## config.mk

```make
export PLATFORM = ihp-sg13g2
export DESIGN_NAME = rf_operand_fetch
export DESIGN_NICKNAME = d
export VERILOG_FILES = /design/src/rtl/rf_operand_fetch.sv
export SDC_FILE = /design/constraint.sdc
export NUM_CORES = 2
export LEC_CHECK = 0
export BUFFER_PORTS_ARGS = -buffer_cell sg13g2_buf_2
export CAP_MARGIN = 10
export CELL_PAD_IN_SITES_DETAIL_PLACEMENT = 2
export CELL_PAD_IN_SITES_GLOBAL_PLACEMENT = 2
export CORE_ASPECT_RATIO = 1.2
export CORE_UTILIZATION = 52
export CTS_BUF_LIST = sg13g2_buf_8
export CTS_CLUSTER_DIAMETER = 50
export DETAILED_ROUTE_END_ITERATION = 16
export HOLD_SLACK_MARGIN = 0.08
export PLACE_DENSITY = 0.87
export SETUP_SLACK_MARGIN = 0.1
export SYNTH_ARGS = -nofsm -noshare
export SYNTH_HDL_FRONTEND = slang
export SYNTH_SLANG_ARGS = --single-unit
```

## constraint.sdc

```tcl
create_clock -name clk -period 47.1 [get_ports clk]
set_clock_uncertainty 0.05 [all_clocks]
set_input_delay 9.42 -clock clk [delete_from_list [all_inputs] [get_ports clk]]
set_output_delay 9.42 -clock clk [all_outputs]
set_load 0.02 [all_outputs]
```

## src/rtl/rf_operand_fetch.sv

```systemverilog
`default_nettype none
// ============================================================================
// Module   : rf_operand_fetch
// Brief    : General-purpose register file with write-back port, debug read
//            port and ALU operand A/B selection for a single-cycle MIPS core.
// Revision : 1.0 - initial release
// ============================================================================
module rf_operand_fetch #(
    parameter int WIDTH  = 32,
    parameter int NREG   = 32,
    parameter int BYPASS = 0
) (
    input  logic                     clk,
    input  logic                     rst,
    input  logic                     RFWr,
    input  logic [$clog2(NREG)-1:0]  WR,
    input  logic [WIDTH-1:0]         WD,
    input  logic [$clog2(NREG)-1:0]  rs,
    input  logic [$clog2(NREG)-1:0]  rt,
    input  logic [4:0]               shamt,
    input  logic [15:0]              imm16,
    input  logic                     EXTOp,
    input  logic                     ALUSrcA,
    input  logic [1:0]               ALUSrcB,
    output logic [WIDTH-1:0]         A,
    output logic [WIDTH-1:0]         B,
    output logic [WIDTH-1:0]         RD2,
    input  logic [$clog2(NREG)-1:0]  dbg_addr,
    output logic [WIDTH-1:0]         dbg_data
);

    localparam int AW = $clog2(NREG);

    localparam logic [1:0] c_SRCB_RD2 = 2'b00;
    localparam logic [1:0] c_SRCB_EXT = 2'b01;
    localparam logic [1:0] c_SRCB_LUI = 2'b10;

    // Register 0 is hard-wired to zero; the others come from per-register flops.
    logic [WIDTH-1:0] rf_w [NREG];
    logic             wr_en_w;
    logic [WIDTH-1:0] rd1_w;
    logic [WIDTH-1:0] rd2_w;
    logic [WIDTH-1:0] ext_w;

    // Writes to $0 are dropped here so no storage for $0 is ever needed.
    assign wr_en_w  = RFWr && (WR != '0);
    assign rf_w[0]  = '0;

    generate
        for (genvar i = 1; i < NREG; i++) begin : g_reg
            logic [WIDTH-1:0] reg_q;
            logic [WIDTH-1:0] reg_d;

            // Next value: load WD when this register is the write target.
            always_comb begin
                reg_d = reg_q;
                if (wr_en_w && (WR == AW'(i))) begin
                    reg_d = WD;
                end
            end

            // Register storage; reset clears it immediately and blocks writes.
            always_ff @(posedge clk or posedge rst) begin
                if (rst) begin
                    reg_q <= '0;
                end else begin
                    reg_q <= reg_d;
                end
            end

            assign rf_w[i] = reg_q;
        end
    endgenerate

    // Read ports: optional write-through forwarding of the in-flight write.
    // The forwarding condition is gated by RFWr so an unknown WD cannot leak
    // onto the read data while no write is requested.
    generate
        if (BYPASS != 0) begin : g_bypass
            assign rd1_w = (wr_en_w && (WR == rs)) ? WD : rf_w[rs];
            assign rd2_w = (wr_en_w && (WR == rt)) ? WD : rf_w[rt];
        end else begin : g_no_bypass
            assign rd1_w = rf_w[rs];
            assign rd2_w = rf_w[rt];
        end
    endgenerate

    // The debug port always shows the stored value, never the forwarded one.
    assign dbg_data = rf_w[dbg_addr];
    assign RD2      = rd2_w;

    // Immediate extension: sign or zero fill of the upper bits.
    assign ext_w = EXTOp ? {{(WIDTH-16){imm16[15]}}, imm16}
                         : {{(WIDTH-16){1'b0}}, imm16};

    // Operand A: register value, or the shift amount for shift instructions.
    assign A = ALUSrcA ? {{(WIDTH-5){1'b0}}, shamt} : rd1_w;

    // Operand B: register, extended immediate, LUI-shifted immediate or zero.
    always_comb begin
        B = '0;
        case (ALUSrcB)
            c_SRCB_RD2: B = rd2_w;
            c_SRCB_EXT: B = ext_w;
            c_SRCB_LUI: B = {imm16, {(WIDTH-16){1'b0}}};
            default:    B = '0;
        endcase
    end

endmodule
`default_nettype wire
```

==> reports/results.ini <==
[outcome]
status = finished with violations
violations = fanout limit

[global_route]
grt_pass1_vias = 51500
overflow = 0
grtUsageTotal_pct = 19.2
antenna_found_initial = 5
grt_pass1_wl_mm = 537
grt_max_degree = 17

[synth]
ys_warn_count = 1
syn-cell-area_sq_mm = 0.116
syn_avg_cell_area_sq_um = 23.8
synth_top_area_share_pct = 41.9
netlist_instances = 4883
ys_ff_latch = 992
synth_nets = 4963
ys_types = 36
post_synth_main_area_contributors = dfrbpq_1, mux2_1, mux4_1
ys_seq_area_share_pct = 41.9
synth_top_area_cell = dfrbpq_1

[floorplanning]
die_w_um = 466
core_sq_mm = 0.221
initial_core_util_pct = 52.4
die_area_sq_mm = 0.258
rows = 136
die_h_um = 552
tap_cells = 0
io_pins = 208

[min_path]
hold_start = g_reg[5].reg_q[11]
min-delay-path-class = reg2reg
hold_end = g_reg[5].reg_q[11]
whs_path_depth = 1

[timing]
fmax_mhz = 44.2
slew_violations = 0
worst_slew_pin_slew_ns = 1.21
fin_tns_setup_ns = 0
final_hold_viol_count = 0
period_minus_slack_ns = 22.61
finalCritPeriodShare_pct = 48.0
slew_headroom_pct = 51.7
grt_setup_unrepaired = false
drv_fanout = 2
setup_viol = 0

[critical_path]
cp_slowest_stage_delay_ns = 0.40
worstSetupStartpointType = primary input
path_cells = buf_2 -> buf_1 -> buf_1 -> buf_1 -> buf_1 -> buf_1 -> buf_1 -> buf_1 -> buf_1 -> mux4_1 -> nor2b_1 -> nor3_1 -> a21oi_1 -> o21ai_1 -> buf_2
path_buf_inv = 10
crit_path_start = rs[0]
cp.arrival_ns = 13.14
r2r-start = g_reg[2].reg_q[0]
crit_family = buffers and inverters
r2r_end = g_reg[2].reg_q[0]
crit_fanout = 8
crit_top_cell = buf_1
reg2reg_depth = 1
slowest_stage = buf_1
critPathKind = in2out
reg2reg_slack_ns = 46.47
required_ns = 37.63
cp-end-kind = output pin

[final_layout]
nNetsFinal = 5618
drive_gt1_share_pct = 8.71
final_cells = 5630
design_area_sq_mm = 0.122
syn2layout_area_growth_pct = 4.72
nFillCells = 11800
largest_register_ffs = 992
reg_top3 = g.reg_q x992
top_register = g.reg_q

[route]
routedWlPerCell_um = 70.2
viasPerCell = 9.36
drt_iter0_drc = 5532
drc = 0
drtPass1Iterations = 5
ant_nets = 0
vias = 52700
wl_mm = 395

[power]
sequentialPowerShare_pct = 57.4
p_int_uw = 1960
p_leak_uw = 7.05
ir_drop_uv = 512
clockPowerShare_pct = 24.4
p_comb_share_pct = 18.2
switching_power_uw = 621
swShare_pct = 24.0
power_density_mw_per_mm2 = 21.3

[clock_network]
clock_latency_ns = 0.49
numCtsBuffers = 199
postCtsSetupBuffers = 0
postCtsHoldBufs = 0
cts.sinks = 992
cts_tree = built
ctsResizeCount = 0
cts_max_path_buffers = 4
clk_pin_slew_ns = 0.03
htreeDepth = 5
cts-root-buf = buf_8

[place]
portBuffers = 207
dp.final_hpwl_mm = 278
placed_area_sq_mm = 0.116
dpl.cell_count = 5337
gp_congestion = 0.562

[run]
maxCapViolations = 0

==> power by group through the flow <==
stage	sequential [uW]	combinational [uW]	clock (uW)
2_1_floorplan	1510	346	0
3_3_place_gp	1470	428	0
3_5_place_dp	1480	443	0
4_1_cts	1480	460	613
5_1_grt	1490	490	648
6_report	1490	470	632
==> synth_stat cells <==
library cell and instances:
inv_4 1, nor3_2 1, nand2_2 4, and3_1 11, buf_8 118, nor2_1 134, nor2b_1 98, o21ai_1 196
nand2b_1 150, nand3b_1 1, and4_1 4, buf_16 18, a221oi_1 146, a22oi_1 115, mux2_1 1262, nand2_1 120
nor4_1 7, buf_4 148, or2_1 6, nor2_2 2, nor3_1 69, buf_1 182, or4_1 3, inv_1 28
nand4_1 23, and2_1 28, nor2b_2 4, buf_2 162, mux4_1 585, a21oi_1 133, a21o_1 50, nand3_1 53
dfrbpq_1 992, or3_1 21, nand2b_2 3, inv_2 5
==> stage by stage <==
stage	total power, uW	utilization (%)	hold WS, ns	setup WS (ns)
final	2590	54.9	0.298	24.49
after global routing	2630	54.9	0.305	24.45
after CTS	2550	54.9	0.297	24.63
after detailed placement	1920	52.3	0.287	24.66
after global placement	1900	52.3	0.278	24.75
after floorplan	1850	-	0.264	20.81
==> area by class of cell <==
cell class / count / area [sq um] / area share [%]
inverters: 34 / 200 / 0.164
multi-input cells: 3229 / 58700 / 48.3
clock inverters: 66 / 521 / 0.429
flip-flops and latches: 992 / 48600 / 40.0
repair buffers: 1082 / 8230 / 6.77
diodes: 5 / 27.2 / 0.0224
clock buffers: 222 / 5240 / 4.31
==> logic make-up after synthesis <==
| family | count (synthesis) | synth area share [%] |
|---|---|---|
| and+or+nand+nor | 742 | 5.63 |
| DFF | 992 | 41.9 |
| muxes | 1847 | 38.9 |
| buffers and inverters | 662 | 7.53 |
| AOI/OAI and AO/OA | 640 | 6.02 |
==> layer usage <==
layer	routed length, um	track usage (%)	vias to the layer above
Metal1	-	-	21500
Metal2	180000	44.8	27300
Metal3	169000	29.3	3727
Metal4	44000	4.16	141
Metal5	2510	0.332	-
==> placed cells by master, fill, tap and decap left out, types with 23 or more instances in the layout <==
cell	instances
a21o_1	50
a21oi_1	133
a221oi_1	146
a22oi_1	115
and2_1	28
buf_1	875
buf_2	207
buf_8	222
dfrbpq_1	992
inv_1	53
inv_2	28
mux2_1	1262
mux4_1	585
nand2_1	120
nand2b_1	150
nand3_1	53
nand4_1	23
nor2_1	134
nor2b_1	98
nor3_1	69
o21ai_1	196
==> how the worst max path moves through the flow <==
stage                         end  slack (ns)  depth (start not counted)
5_1_grt                     A[26]       24.45                         15
3_5_place_dp                A[26]       24.66                         15
3_3_place_gp                A[26]       24.75                         15
4_1_cts                     A[26]       24.63                         15
6_report                    A[26]       24.49                         15
2_1_floorplan  g_reg[10].reg_q[0]       20.81                          1
Note: power is estimated with default switching activity, not from simulation.
